$ cat src/rtl/ps_frame_pkg.sv
// Shared definitions for the parametrised frame encoder.
//   - 8b10b K-character codes used for framing
//   - frame sequencing state type
//   - single-byte CRC-8 step (MSB-first, no reflection)
package ps_frame_pkg;

  localparam logic [7:0] K28_1 = 8'h3C;  // start of frame
  localparam logic [7:0] K28_5 = 8'hBC;  // idle / comma
  localparam logic [7:0] K29_7 = 8'hFD;  // end of frame
  localparam logic [7:0] K30_7 = 8'hFE;  // abort

  typedef enum logic [2:0] {
    IDLE,
    SOF,
    PAYLOAD,
    CRC,
    EOF
  } state_t;

  function automatic logic [7:0] crc8_step(input logic [7:0] crc,
                                           input logic [7:0] data,
                                           input logic [7:0] poly);
    logic [7:0] c;
    c = crc ^ data;
    for (int unsigned i = 0; i < 8; i++) begin
      c = c[7] ? ((c << 1) ^ poly) : (c << 1);
    end
    return c;
  endfunction

endpackage

$ cat src/rtl/frame_crc8.sv
// Registered CRC-8 accumulator.
//   clk, reset : system clock, synchronous active-high reset (loads INIT)
//   init       : load INIT at this edge (has priority over en)
//   en         : fold data into the CRC at this edge
//   data       : byte to fold in
//   crc_next   : combinational next value; equals the held CRC when init=en=0
module frame_crc8
  import ps_frame_pkg::*;
#(
  parameter logic [7:0] POLY = 8'h07,
  parameter logic [7:0] INIT = 8'hFF
) (
  input  logic       clk,
  input  logic       reset,
  input  logic       init,
  input  logic       en,
  input  logic [7:0] data,
  output logic [7:0] crc_next
);

  logic [7:0] crc_q;

  always_comb begin
    crc_next = crc_q;
    if (init)    crc_next = INIT;
    else if (en) crc_next = crc8_step(crc_q, data, POLY);
  end

  always_ff @(posedge clk) begin
    if (reset) crc_q <= INIT;
    else       crc_q <= crc_next;
  end

endmodule

$ cat src/rtl/frame_encoder_param.sv
// Frame encoder: SOF_K | PAYLOAD_LEN data bytes | CRC-8 | EOF_K, IDLE_K fill,
// ABORT_K on source underrun. One character (byte + K flag) per tx_ce cycle.
//   clk, reset   : system clock, synchronous active-high reset
//   tx_ce        : character-rate enable; all state frozen while 0
//   s_data       : payload byte
//   s_valid      : s_data valid
//   s_ready      : byte consumed at this edge when s_valid & s_ready
//   tx_char/tx_k : registered character and K flag to the 8b10b encoder
//   underrun     : one-cycle pulse when a frame is aborted
//   frames_sent  : completed-frame count, wrapping
module frame_encoder_param
  import ps_frame_pkg::*;
#(
  parameter int unsigned PAYLOAD_LEN = 7,
  parameter logic [7:0]  CRC_POLY    = 8'h07,
  parameter logic [7:0]  CRC_INIT    = 8'hFF,
  parameter int unsigned MIN_IDLE    = 1,
  parameter logic [7:0]  SOF_K       = K28_1,
  parameter logic [7:0]  EOF_K       = K29_7,
  parameter logic [7:0]  IDLE_K      = K28_5,
  parameter logic [7:0]  ABORT_K     = K30_7
) (
  input  logic        clk,
  input  logic        reset,
  input  logic        tx_ce,
  input  logic [7:0]  s_data,
  input  logic        s_valid,
  output logic        s_ready,
  output logic [7:0]  tx_char,
  output logic        tx_k,
  output logic        underrun,
  output logic [15:0] frames_sent
);

  localparam int unsigned BW = $clog2(PAYLOAD_LEN + 1);
  localparam int unsigned IW = $clog2(MIN_IDLE + 1);
  localparam logic [BW-1:0] LAST_BYTE = BW'(PAYLOAD_LEN - 1);
  localparam logic [IW-1:0] IDLE_SAT  = IW'(MIN_IDLE);

  state_t          state;
  logic [BW-1:0]   byte_cnt;
  logic [IW-1:0]   idle_cnt;
  logic [7:0]      crc_next;
  logic            crc_init;
  logic            crc_en;
  logic            idle_done;

  assign s_ready   = tx_ce & (state == PAYLOAD) & ~reset;
  assign crc_init  = tx_ce & (state == SOF);
  assign crc_en    = s_ready & s_valid;
  assign idle_done = (32'(idle_cnt) + 32'd1) >= MIN_IDLE;

  frame_crc8 #(
    .POLY (CRC_POLY),
    .INIT (CRC_INIT)
  ) u_crc (
    .clk      (clk),
    .reset    (reset),
    .init     (crc_init),
    .en       (crc_en),
    .data     (s_data),
    .crc_next (crc_next)
  );

  always_ff @(posedge clk) begin
    if (reset) begin
      state       <= IDLE;
      tx_char     <= IDLE_K;
      tx_k        <= 1'b1;
      underrun    <= 1'b0;
      frames_sent <= '0;
      idle_cnt    <= '0;
      byte_cnt    <= '0;
    end else begin
      underrun <= 1'b0;
      if (tx_ce) begin
        unique case (state)
          IDLE: begin
            tx_char <= IDLE_K;
            tx_k    <= 1'b1;
            if (idle_cnt != IDLE_SAT) idle_cnt <= idle_cnt + 1'b1;
            if (s_valid && idle_done) state <= SOF;
          end
          SOF: begin
            tx_char  <= SOF_K;
            tx_k     <= 1'b1;
            byte_cnt <= '0;
            state    <= PAYLOAD;
          end
          PAYLOAD: begin
            if (s_valid) begin
              tx_char  <= s_data;
              tx_k     <= 1'b0;
              byte_cnt <= byte_cnt + 1'b1;
              if (byte_cnt == LAST_BYTE) state <= CRC;
            end else begin
              tx_char  <= ABORT_K;
              tx_k     <= 1'b1;
              underrun <= 1'b1;
              idle_cnt <= '0;
              state    <= IDLE;
            end
          end
          CRC: begin
            // CRC engine is idle here, so crc_next is the accumulated payload CRC.
            tx_char <= crc_next;
            tx_k    <= 1'b0;
            state   <= EOF;
          end
          EOF: begin
            tx_char     <= EOF_K;
            tx_k        <= 1'b1;
            frames_sent <= frames_sent + 16'd1;
            idle_cnt    <= '0;
            state       <= IDLE;
          end
          default: state <= IDLE;
        endcase
      end
    end
  end

endmodule

$ cat config.mk
export PLATFORM = asap7
export DESIGN_NAME = frame_encoder_param
export DESIGN_NICKNAME = d
export VERILOG_FILES = /design/src/rtl/ps_frame_pkg.sv /design/src/rtl/frame_crc8.sv /design/src/rtl/frame_encoder_param.sv
export SDC_FILE = /design/constraint.sdc
export NUM_CORES = 1
export LEC_CHECK = 0
export ABC_CLOCK_PERIOD_IN_PS = 840
export BUFFER_PORTS_ARGS = -buffer_cell BUFx2_ASAP7_75t_R
export CORE_MARGIN = 1
export CORE_UTILIZATION = 55
export CORNER = TC
export DETAILED_ROUTE_END_ITERATION = 10
export GPL_TIMING_DRIVEN = 0
export HOLD_SLACK_MARGIN = 3.0
export PLACE_DENSITY_LB_ADDON = 0.1
export SYNTH_ARGS = -nofsm -noshare
export SYNTH_HDL_FRONTEND = slang
export SYNTH_SLANG_ARGS = --single-unit
$ cat constraint.sdc
# times in ps, capacitances in fF
create_clock -name clk -period 840 [get_ports clk]
set_clock_uncertainty 5 [all_clocks]
set_input_delay 84 -clock clk [delete_from_list [all_inputs] [get_ports clk]]
set_output_delay 84 -clock clk [all_outputs]
set_load 2 [all_outputs]
==> results.yml, run 1 <==
clock_network:
  cts_tree: "built"
  cts.sinks: 40
  clk_pin_slew_ps: 39
  root_buffer: "BUFx2"
  clk_latency_ps: 55
  cts.path.max_buffers: 2
  cts_inserted_buffers: 5
  cts_setup_buffers: 0
  post_cts_resized: 0
  cts_max_level: 2
  hold_buffers: 0
floorplan:
  die_height_um: 9.70
  die_width_um: 9.70
  die_area_um2: 94.2
  initial_core_util_pct: 56.3
  fp-row-count: 28
  core_area_um2: 58.0
  ioPinCount: 39
yosys:
  synth_fp_nets: 268
  yosysSeqAreaShare_pct: 35.7
  ys_seq_elements: 40
  avgSynthCellArea_um2: 0.128
  synthesis.area_um2: 32.6
  synth.distinct_cells: 29
  synth_warnings: 1
  synthCells: 256
timing:
  fmaxAchievable_mhz: 2920
  timing.final.hold_violations: 0
  rsz0062_at_grt: "no"
  fin_crit_sh_pct: 40.7
  post-route-min-period_ps: 342
  setup_ws_ps: 498
  setup_viol: 0
  slew_headroom_pct: 76.5
  drv_slew: 0
  finalSetupTns_ps: 0
  tightest_slew_ps: 75.1
grt:
  grt_pass1_vias: 2089
  grt_pass1_wl_um: 917
  gr-total-overflow: 0
  grt_start_max_net_pins: 14
  grt_usage_pct: 7.31
critical_path:
  crit_type: "reg -> reg"
  start_kind: "flip-flop"
  r2r_start: "frames_sent[1]"
  reg2reg_slack_ps: 498
  cp.required_ps: 880
  rr_worst_depth: 7
  rr_endpoint: "frames_sent[15]"
  cp_max_fo: 10
  cp-end-kind: "flip-flop"
  cp_data_arrival_time_ps: 382
detailed_routing:
  drtIter0Drc: 36
  first_pass_iters: 2
  antenna_left: 0
  wl_m2_um: 230
  wl_per_cell_um: 1.50
  via_count: 2161
  top_layer: "M5"
  wl_m3_um: 248
  wl_m4_um: 38
  routed_via_density: 6.04
  remaining_drc_errors: 0
  routed_wl_um: 538
hold_path:
  min_path_type: "in -> reg"
  hold_path_startpoint: "s_valid"
  holdPathStages: 3
  min_to: "underrun"
place:
  io_buffers: 38
  dp_slack_ps: 475
  hpwl_um: 422
  globalplace.congestion: 0.514
pwr:
  powerDensity_nw_per_um2: 3170
  peakVddDrop_v: 0.000852
  finalPower_uw: 121
  leakagePower_nw: 35.5
run:
  maxCapViolations: 0
cells_and_area:
  nets: 313
  nFillCells: 349
  antenna_cells: 0
  drive_gt1_share_pct: 42.7
  syn2layout_area_growth_pct: 16.8
run_status:
  status: "finished clean"
[per-layer routing]
layer,global-route usage (%),up-vias
M1,-,919
M2,16.7,1131
M3,13.9,85
M4,2.45,26
M5,2.59,0
M6,0,0
M7,0,-
[layout make-up]
type	instances	area, um2	share of cell area, %
multi-input cells	169	18.6	48.8
flip-flops and latches	40	11.7	30.6
repair buffers	38	2.77	7.27
inverters	38	1.66	4.36
well taps	56	1.63	4.28
clock buffers	7	1.01	2.64
plain buffers	9	0.729	1.91
clock inverters	1	0.0729	0.191
[report_power, final]
group	leakage, nW	internal (mW)	switching, mW
registers	8.72	0.0572	0.000630
clock network	1.44	0.0233	0.0195
logic	25.4	0.0103	0.0100
total	35.5	0.0908	0.0301
[worst max-delay path: stages, from the launching register on]
cell and delay (ps):
DFFHQNx1 67, OR2x2 31, OR5x1 50, BUFx6f 24
OR5x1 57, OR5x1 59, XNOR2x1 17, AND2x4 20
[cell usage after synthesis]
library cell,count,area [um2]
OR4x1,2,0.204
AND5x1,1,0.117
XNOR2x1,2,0.350
OR5x1,7,0.816
XNOR2x2,25,4.01
XOR2x2,6,0.962
OR3x2,1,0.102
NAND2x1,25,2.19
AND3x1,9,0.787
AND2x4,1,0.146
OR2x2,9,0.787
OAI21x1,8,0.933
BUFx2,8,0.583
AND4x1,1,0.102
OA21x2,13,1.33
OA22x2,1,0.146
AO32x1,1,0.117
AND3x2,1,0.102
AO21x1,11,0.962
AND2x2,12,1.05
BUFx6f,1,0.146
AO221x1,4,0.583
OA211x2,5,0.583
NOR2x1,12,1.05
AOI21x1,2,0.233
DFFHQNx1,40,11.7
INVx1,38,1.66
OR3x1,9,0.787
OAI22x1,1,0.146
[metrics by stage]
| stage | util [%] | cells | cell area [um2] | hold slack [ps] |
|---|---|---|---|---|
| detailed placement | 63.9 | 350 | 37.0 | 64.6 |
| finish | 65.8 | 358 | 38.1 | 50.1 |
| CTS | 65.8 | 358 | 38.1 | 48.5 |
| floorplan | - | 256 | 32.6 | 61.4 |
| global placement | 63.9 | 350 | 37.0 | 64.1 |
| global route | 65.8 | 358 | 38.1 | 48.6 |
[cell usage in the layout, fill, tap and decap left out, drive strengths merged]
master | synthesis | final
NOR2 | 12 | 12
OA21 | 13 | 13
XOR2 | 6 | 6
AO221 | 4 | 4
BUF | 9 | 54
OR2 | 9 | 9
AND5 | 1 | 1
AND3 | 10 | 10
AND2 | 13 | 13
AOI21 | 2 | 2
NAND2 | 25 | 25
AO32 | 1 | 1
DFFHQN | 40 | 40
OA211 | 5 | 5
OAI22 | 1 | 1
AND4 | 1 | 1
INV | 38 | 39
OA22 | 1 | 1
OR3 | 10 | 10
XNOR2 | 27 | 27
AO21 | 11 | 11
OAI21 | 8 | 8
OR5 | 7 | 7
OR4 | 2 | 2
[flip-flops by register name, indices dropped and copies added (netlist names)]
signal       count
frames_sent     16
tx_char          8
u_crc.crc_q      8
byte_cnt         3
state            3
tx_k             1
underrun         1
[worst max-delay path by stage]
| stage | start | endpoint | slack, ps | cells past startpoint |
|---|---|---|---|---|
| after floorplan | tx_ce | frames_sent[15] | 503 | 7 |
| final | frames_sent[1] | frames_sent[15] | 498 | 7 |
| after global placement | tx_ce | frames_sent[15] | 477 | 8 |
| after CTS | frames_sent[1] | frames_sent[15] | 497 | 7 |
| after global routing | state[0] | s_ready | 486 | 5 |
| after detailed placement | tx_ce | frames_sent[15] | 475 | 8 |
[cells by family (layout without fill, tap and decap cells)]
family                 after synthesis  count (layout)  synth area share, %
AO/OA/AOI/OAI                       46              46                 15.4
AND/OR/NAND/NOR                     90              90                 25.2
XOR/XNOR                            33              33                 16.3
flip-flops                          40              40                 35.7
buffers and inverters               47              93                 7.32
Note: power is estimated with default switching activity, not from simulation.
==> run 2: changes to the inputs <==
--- a/config.mk
+++ b/config.mk
@@ -5,10 +5,11 @@
 export SDC_FILE = /design/constraint.sdc
 export NUM_CORES = 1
 export LEC_CHECK = 0
-export ABC_CLOCK_PERIOD_IN_PS = 840
+export ABC_AREA = 1
+export ABC_CLOCK_PERIOD_IN_PS = 290
 export BUFFER_PORTS_ARGS = -buffer_cell BUFx2_ASAP7_75t_R
 export CORE_MARGIN = 1
-export CORE_UTILIZATION = 55
+export CORE_UTILIZATION = 53
 export CORNER = TC
 export DETAILED_ROUTE_END_ITERATION = 10
 export GPL_TIMING_DRIVEN = 0
==> constraint.sdc (replaced) <==
# times in ps, capacitances in fF
create_clock -name clk -period 290 [get_ports clk]
set_clock_uncertainty 5 [all_clocks]
set_input_delay 29 -clock clk [delete_from_list [all_inputs] [get_ports clk]]
set_output_delay 29 -clock clk [all_outputs]
set_load 2 [all_outputs]
==> run 2 against run 1 <==
Net effect: setup slack worse by 490 ps; routed wire length is 27% higher; sequential share of layout area is 4.9 points lower; core utilization is 1.7 points lower; sequential power grew to 3.0 times the previous value; final area is 19% higher.
==> results.yml, run 2 <==
detailed_routing:
  antenna_left: 0
  remaining_drc_errors: 0
  wl_per_cell_um: 1.55
  first_pass_iters: 4
  drtIter0Drc: 28
  routed_wl_um: 685
  via_count: 2721
  routed_via_density: 6.17
timing:
  timing.final.hold_violations: 0
  slew_headroom_pct: 73.8
  drv_slew: 0
  fin_crit_sh_pct: 96.8
  rsz0062_at_grt: "no"
  setup_viol: 0
  fmaxAchievable_mhz: 3560
  post-route-min-period_ps: 281
  tightest_slew_ps: 83.9
yosys:
  synth.distinct_cells: 31
  synth_fa_ha_area_share_pct: 0
  avgSynthCellArea_um2: 0.122
  ys.flop_type: "DFFHQNx1"
  synth.top_cells.by_count: "48 x INVx1, 40 x DFFHQNx1, 28 x NAND2x1"
  synthesis.area_um2: 38.7
  synth_warnings: 1
  synth_compound_area_share_pct: 21.8
  ys_async_sr_fraction_pct: 0
  synthCells: 317
  yosysMostFrequentCell: "INVx1"
  synthTopCellsByArea: "DFFHQNx1 30%, OAI21x1 7.5%, XOR2x2 6.6%"
  synth_fp_nets: 329
  synthSimpleGateAreaFrac_pct: 30.8
  yosysTopAreaCellShare_pct: 30.2
  ys_seq_elements: 40
  synth_comb_area_leader: "simple AND/OR/NAND/NOR gates"
  synth-xor-area-share_pct: 8.30
  synth_top_cell_by_area: "DFFHQNx1"
  yosysSeqAreaShare_pct: 30.2
pwr:
  seqPwrFrac_pct: 49.5
  leakagePower_nw: 41.9
  p_comb_share_pct: 23.7
  power.switching_uw: 102
  powerDensity_nw_per_um2: 7580
  internal_power_uw: 243
  p_sw_share_pct: 29.6
  peakVddDrop_v: 0.00285
  finalPower_uw: 345
  p_clk_share_pct: 26.8
critical_path:
  cp-end-kind: "flip-flop"
  cp.required_ps: 327
  crit_path_top_delay_cell: "DFFHQNx2"
  cp_max_fo: 7
  path_cells: "BUFx3, INVx1, AND3x1, BUFx3, INVx1, OAI21x1, NAND2x1, AOI21x1, OAI21x1"
  crit_type: "reg -> reg"
  cp_slowest_stage_delay_ps: 69
  cp_data_arrival_time_ps: 318
  start_kind: "flip-flop"
place:
  globalplace.congestion: 0.554
  post_dp_cell_area_um2: 43.1
  hpwl_um: 531
  io_buffers: 36
  placed_cells: 415
run_status:
  status: "finished clean"
cells_and_area:
  final_cell_mix: "49 x BUFx2, 48 x INVx1, 37 x DFFHQNx1"
  nFillCells: 427
  drive_gt1_share_pct: 38.3
  regMostFlops: "frames_sent"
  fin_cells: 441
  final_common_cell: "BUFx2"
  final_cell_area_um2: 45.5
  syn2layout_area_growth_pct: 17.6
  antenna_cells: 0
  top_regs: "frames_sent: 16 flops, tx_char: 8 flops, u_crc.crc_q: 8 flops"
  regArea_um2: 11.7
  nets: 390
  largest_reg_flops: 16
  multiInputGateArea_um2: 23.6
clock_network:
  cts_inserted_buffers: 5
  cts.path.max_buffers: 2
  clk_pin_slew_ps: 37
  cts_max_level: 2
  cts_tree: "built"
  root_buffer: "BUFx2"
  clk_latency_ps: 55
  cts.sinks: 40
floorplan:
  die_area_um2: 111
  die_width_um: 10.5
  ioPinCount: 39
  initial_core_util_pct: 54.5
  fp-row-count: 31
  core_area_um2: 71.0
  die_height_um: 10.5
grt:
  grt_pass1_vias: 2596
  grt_pass1_wl_um: 1120
  grt_start_max_net_pins: 13
  gr-total-overflow: 0
  grt_usage_pct: 7.82
hold_path:
  min_path_type: "in -> reg"
run:
  maxCapViolations: 0
## run 2: changes by cell type after synthesis, sizes merged, moves of 10 or more
cell,delta
XOR2,+10
AOI21,+18
NOR2,+16
INV,+15
OAI21,+17
XNOR2,-23
## run 2: per-layer routing
| layer | vias up | GRT usage [%] | wire length (um) |
|---|---|---|---|
| M3 | 83 | 14.7 | 316 |
| M2 | 1479 | 18.8 | 311 |
| M5 | 0 | 2.20 | 23 |
| M6 | 0 | 0 | 0 |
| M4 | 26 | 2.41 | 33 |
| M7 | - | 0 | 0 |
| M1 | 1133 | - | - |
## run 2: path summary, 6_finish.rpt
kind,from,end,slack (ps),cells past startpoint
max,state[1],tx_char[5],9,9
min,s_data[3],tx_char[3],7,4
max reg2reg,state[1],tx_char[5],9,9
min reg2reg,frames_sent[7],frames_sent[7],51,1
## run 2: through the flow
| step | hold slack, ps | setup slack (ps) | setup TNS (ps) | utilization [%] |
|---|---|---|---|---|
| after floorplan | 32.2 | 1.19 | 0 | - |
| after global placement | 51.5 | -13.6 | -33.1 | 60.8 |
| after detailed placement | 52.3 | -15.6 | -42.0 | 60.8 |
| after CTS | 4.39 | 2.34 | 0 | 62.8 |
| after global routing | 4.41 | 0.307 | 0 | 64.1 |
| final | 7.02 | 9.24 | 0 | 64.1 |
## run 2: area by class of cell
class / instances / share of cell area [%]
buffer: 9 / 2.34
inverter: 53 / 5.32
multi-input combinational: 215 / 51.8
clock buffer: 7 / 1.41
sequential: 40 / 25.7
timing repair buffer: 54 / 9.23
tap: 62 / 3.97
clock inverter: 1 / 0.160
## run 2: what timing repair did
item                                   in CTS  in global routing
gates resized for setup                     2                  1
hold buffers                                3                  1
gates cloned                                0                  0
endpoints found under the hold margin      11                  1
setup buffers                               5                  9
pin swaps                                   0                  5
setup endpoints to repair                  12                  3
## run 2: cell families (layout without fill, tap and decap cells)
kind of cell              count (synthesis)  in the layout
and+or+nand+nor                         117            117
AOI/OAI and AO/OA                        78             78
buffers and inverters                    62            124
DFF                                      40             40
xor gates and xnor gates                 20             20
## run 2: power by group through the flow
stage	Combinational, mW	Sequential [mW]	Clock, mW
floorplan	0.0645	0.179	0
global placement	0.0755	0.179	0
detailed placement	0.0759	0.179	0
CTS	0.0801	0.171	0.0931
global route	0.0855	0.171	0.0981
finish	0.0818	0.171	0.0923
## run 2: worst max-delay path: cells and delay by family (launching register included)
kind            cells  cell delay [ps]
buf+inv             4              110
flops               1               69
compound gates      3               49
simple gates        2               35
==> run 3: changes to the inputs <==
--- a/config.mk
+++ b/config.mk
@@ -5,11 +5,11 @@
 export SDC_FILE = /design/constraint.sdc
 export NUM_CORES = 1
 export LEC_CHECK = 0
-export ABC_AREA = 1
 export ABC_CLOCK_PERIOD_IN_PS = 290
 export BUFFER_PORTS_ARGS = -buffer_cell BUFx2_ASAP7_75t_R
+export CAP_MARGIN = 40
 export CORE_MARGIN = 1
-export CORE_UTILIZATION = 53
+export CORE_UTILIZATION = 52
 export CORNER = TC
 export DETAILED_ROUTE_END_ITERATION = 10
 export GPL_TIMING_DRIVEN = 0
==> run 3 against run 2 <==
Net effect: the flow now finishes with violations (negative setup slack); power fell by 2.7%; sequential power down 2%; global-route usage fell by 0.49 points; clock power is 14% higher; via count down 17%; count of clock-buffer cells in the layout unchanged; final area shrank 14%; largest power group unchanged; final cell count is 15% lower; register-to-register slack got worse by 16 ps.
==> results.yml, run 3 (synthesis results as in run 1) <==
run_status:
  status: "complete, but fails checks"
  violations: "negative setup slack"
floorplan:
  core_area_um2: 61.7
  die_height_um: 9.92
  ioPinCount: 39
  die_area_um2: 98.5
  fp-row-count: 29
  initial_core_util_pct: 52.9
  die_width_um: 9.92
pwr:
  powerDensity_nw_per_um2: 8560
  peakVddDrop_v: 0.00235
  leakagePower_nw: 37.6
clock_network:
  cts_max_level: 2
  clk_pin_slew_ps: 40
  cts.path.max_buffers: 2
  root_buffer: "BUFx2"
  cts_tree: "built"
  cts_inserted_buffers: 5
  cts.sinks: 40
  clk_latency_ps: 55
detailed_routing:
  drtIter0Drc: 74
  first_pass_iters: 2
  wl_m3_um: 272
  top_layer: "M5"
  routed_via_density: 6.06
  via_count: 2266
  routed_wl_um: 573
  antenna_left: 0
  wl_m4_um: 46
  remaining_drc_errors: 0
  wl_per_cell_um: 1.53
  wl_m2_um: 235
cells_and_area:
  final_common_cell: "BUFx2"
  drive_gt1_share_pct: 45.9
  nFillCells: 339
  final_cell_mix: "51 x BUFx2, 40 x DFFHQNx1, 37 x INVx1"
  largest_reg_flops: 16
  final_util_pct: 63.5
  regMostFlops: "frames_sent"
  top_regs: "frames_sent: 16 flops, tx_char: 8 flops, u_crc.crc_q: 8 flops"
  final_cell_area_um2: 39.2
  antenna_cells: 0
  nets: 327
  syn2layout_area_growth_pct: 20.1
timing:
  rsz0062_at_grt: "yes"
  setup_ws_ps: -7.20
  post-route-min-period_ps: 297
  setup_viol: 3
  fmaxAchievable_mhz: 3360
  slew_headroom_pct: 75.8
  timing.final.hold_violations: 0
  drv_slew: 0
  fin_crit_sh_pct: 102
  tightest_slew_ps: 77.3
critical_path:
  crit_start: "frames_sent[1]"
  cp-endpoint: "frames_sent[14]"
  cp_data_arrival_time_ps: 337
  rr_worst_depth: 6
  start_kind: "flip-flop"
  cp_slowest_stage_delay_ps: 61
  crit_type: "reg -> reg"
  rr_endpoint: "frames_sent[14]"
  cp.required_ps: 329
  reg2reg_slack_ps: -7
  r2r_start: "frames_sent[1]"
  path_cells: "OR2x2, OR5x1, OR3x2, OR5x1, OAI21x1, AND3x2"
  crit_path_top_delay_cell: "DFFHQNx1"
  crit_path_frequent_cell: "OR5x1"
  cp-end-kind: "flip-flop"
  cp_max_fo: 4
place:
  globalplace.congestion: 0.499
  io_buffers: 38
  hpwl_um: 435
  post_dp_cell_area_um2: 37.1
grt:
  gr-total-overflow: 0
  grt_pass1_vias: 2084
  grt_usage_pct: 7.33
  grt_pass1_wl_um: 927
  grt_start_max_net_pins: 14
hold_path:
  min_path_type: "in -> reg"
run:
  maxCapViolations: 0
==> run 3: changes by cell type in the layout (fill, tap and decap cells not counted), moves of 6 or more <==
| cell | change |
|---|---|
| NOR2x2 | -6 |
| OR5x1 | +7 |
| XNOR2x2 | +21 |
| NAND2x2 | -6 |
| NOR2x1 | -10 |
| INVx1 | -11 |
| OAI21x1 | -17 |
| NOR3x1 | -6 |
| AOI21x1 | -18 |
| XOR2x2 | -10 |
| AO21x1 | -7 |
==> run 3: cell type report <==
class                           instances  area, um2  share of cell area [%]
Buffer                                  8      0.642                    1.64
Clock buffer                            7      0.773                    1.97
Clock inverter                          1      0.102                   0.260
Inverter                               38       1.68                    4.28
Multi-Input combinational cell        169       18.6                    47.5
Sequential cell                        40       11.7                    29.8
Tap cell                               58       1.69                    4.31
Timing Repair Buffer                   53       4.05                    10.3
==> run 3: how the worst min path moves through the flow <==
stage	start	end	slack (ps)	depth (start not counted)
floorplan	s_valid	underrun	35	2
global placement	s_valid	underrun	61	3
detailed placement	s_valid	underrun	61	3
CTS	s_data[1]	tx_char[1]	6	4
global route	s_data[1]	tx_char[1]	4	4
finish	s_data[1]	tx_char[1]	8	4
==> run 3: worst max-delay path: cells and delay by family, from the launching register on <==
| kind | cells | cell delay [ps] |
|---|---|---|
| simple gates | 5 | 203 |
| flops | 1 | 61 |
| compound gates | 1 | 17 |
==> run 3: what timing repair did <==
| item | CTS | global route |
|---|---|---|
| hold endpoints to repair | 1 | 0 |
| hold buffers | 1 | 0 |
| pin swaps | 5 | 2 |
| cloned | 1 | 0 |
| setup endpoints to repair | 5 | 10 |
| setup buffers | 11 | 2 |
| resized for setup | 4 | 1 |
==> run 3: routing by layer <==
layer / vias up / GRT usage, %
M4: 23 / 2.52
M6: 0 / 0
M1: 947 / -
M3: 110 / 14.8
M2: 1186 / 16.0
M7: - / 0
M5: 0 / 2.33
==> run 3: report_power, final <==
group	leakage, nW	internal [mW]	switching [mW]	total, mW
sequential	8.72	0.166	0.00162	0.167
combinational	27.8	0.0325	0.0303	0.0629
clock	1.08	0.0487	0.0567	0.105
total	37.6	0.247	0.0886	0.335
==> run 3: through the flow <==
stage	setup TNS (ps)	power (mW)	worst slack, ps	hold slack (ps)	cells
floorplan	-58.7	0.223	-23.1	35.0	256
global placement	-88.1	0.234	-33.3	60.8	352
detailed placement	-89.8	0.234	-33.8	60.9	352
CTS	-46.7	0.338	-17.8	6.02	373
global route	-41.4	0.345	-13.9	4.36	374
finish	-10.1	0.335	-7.20	7.83	374
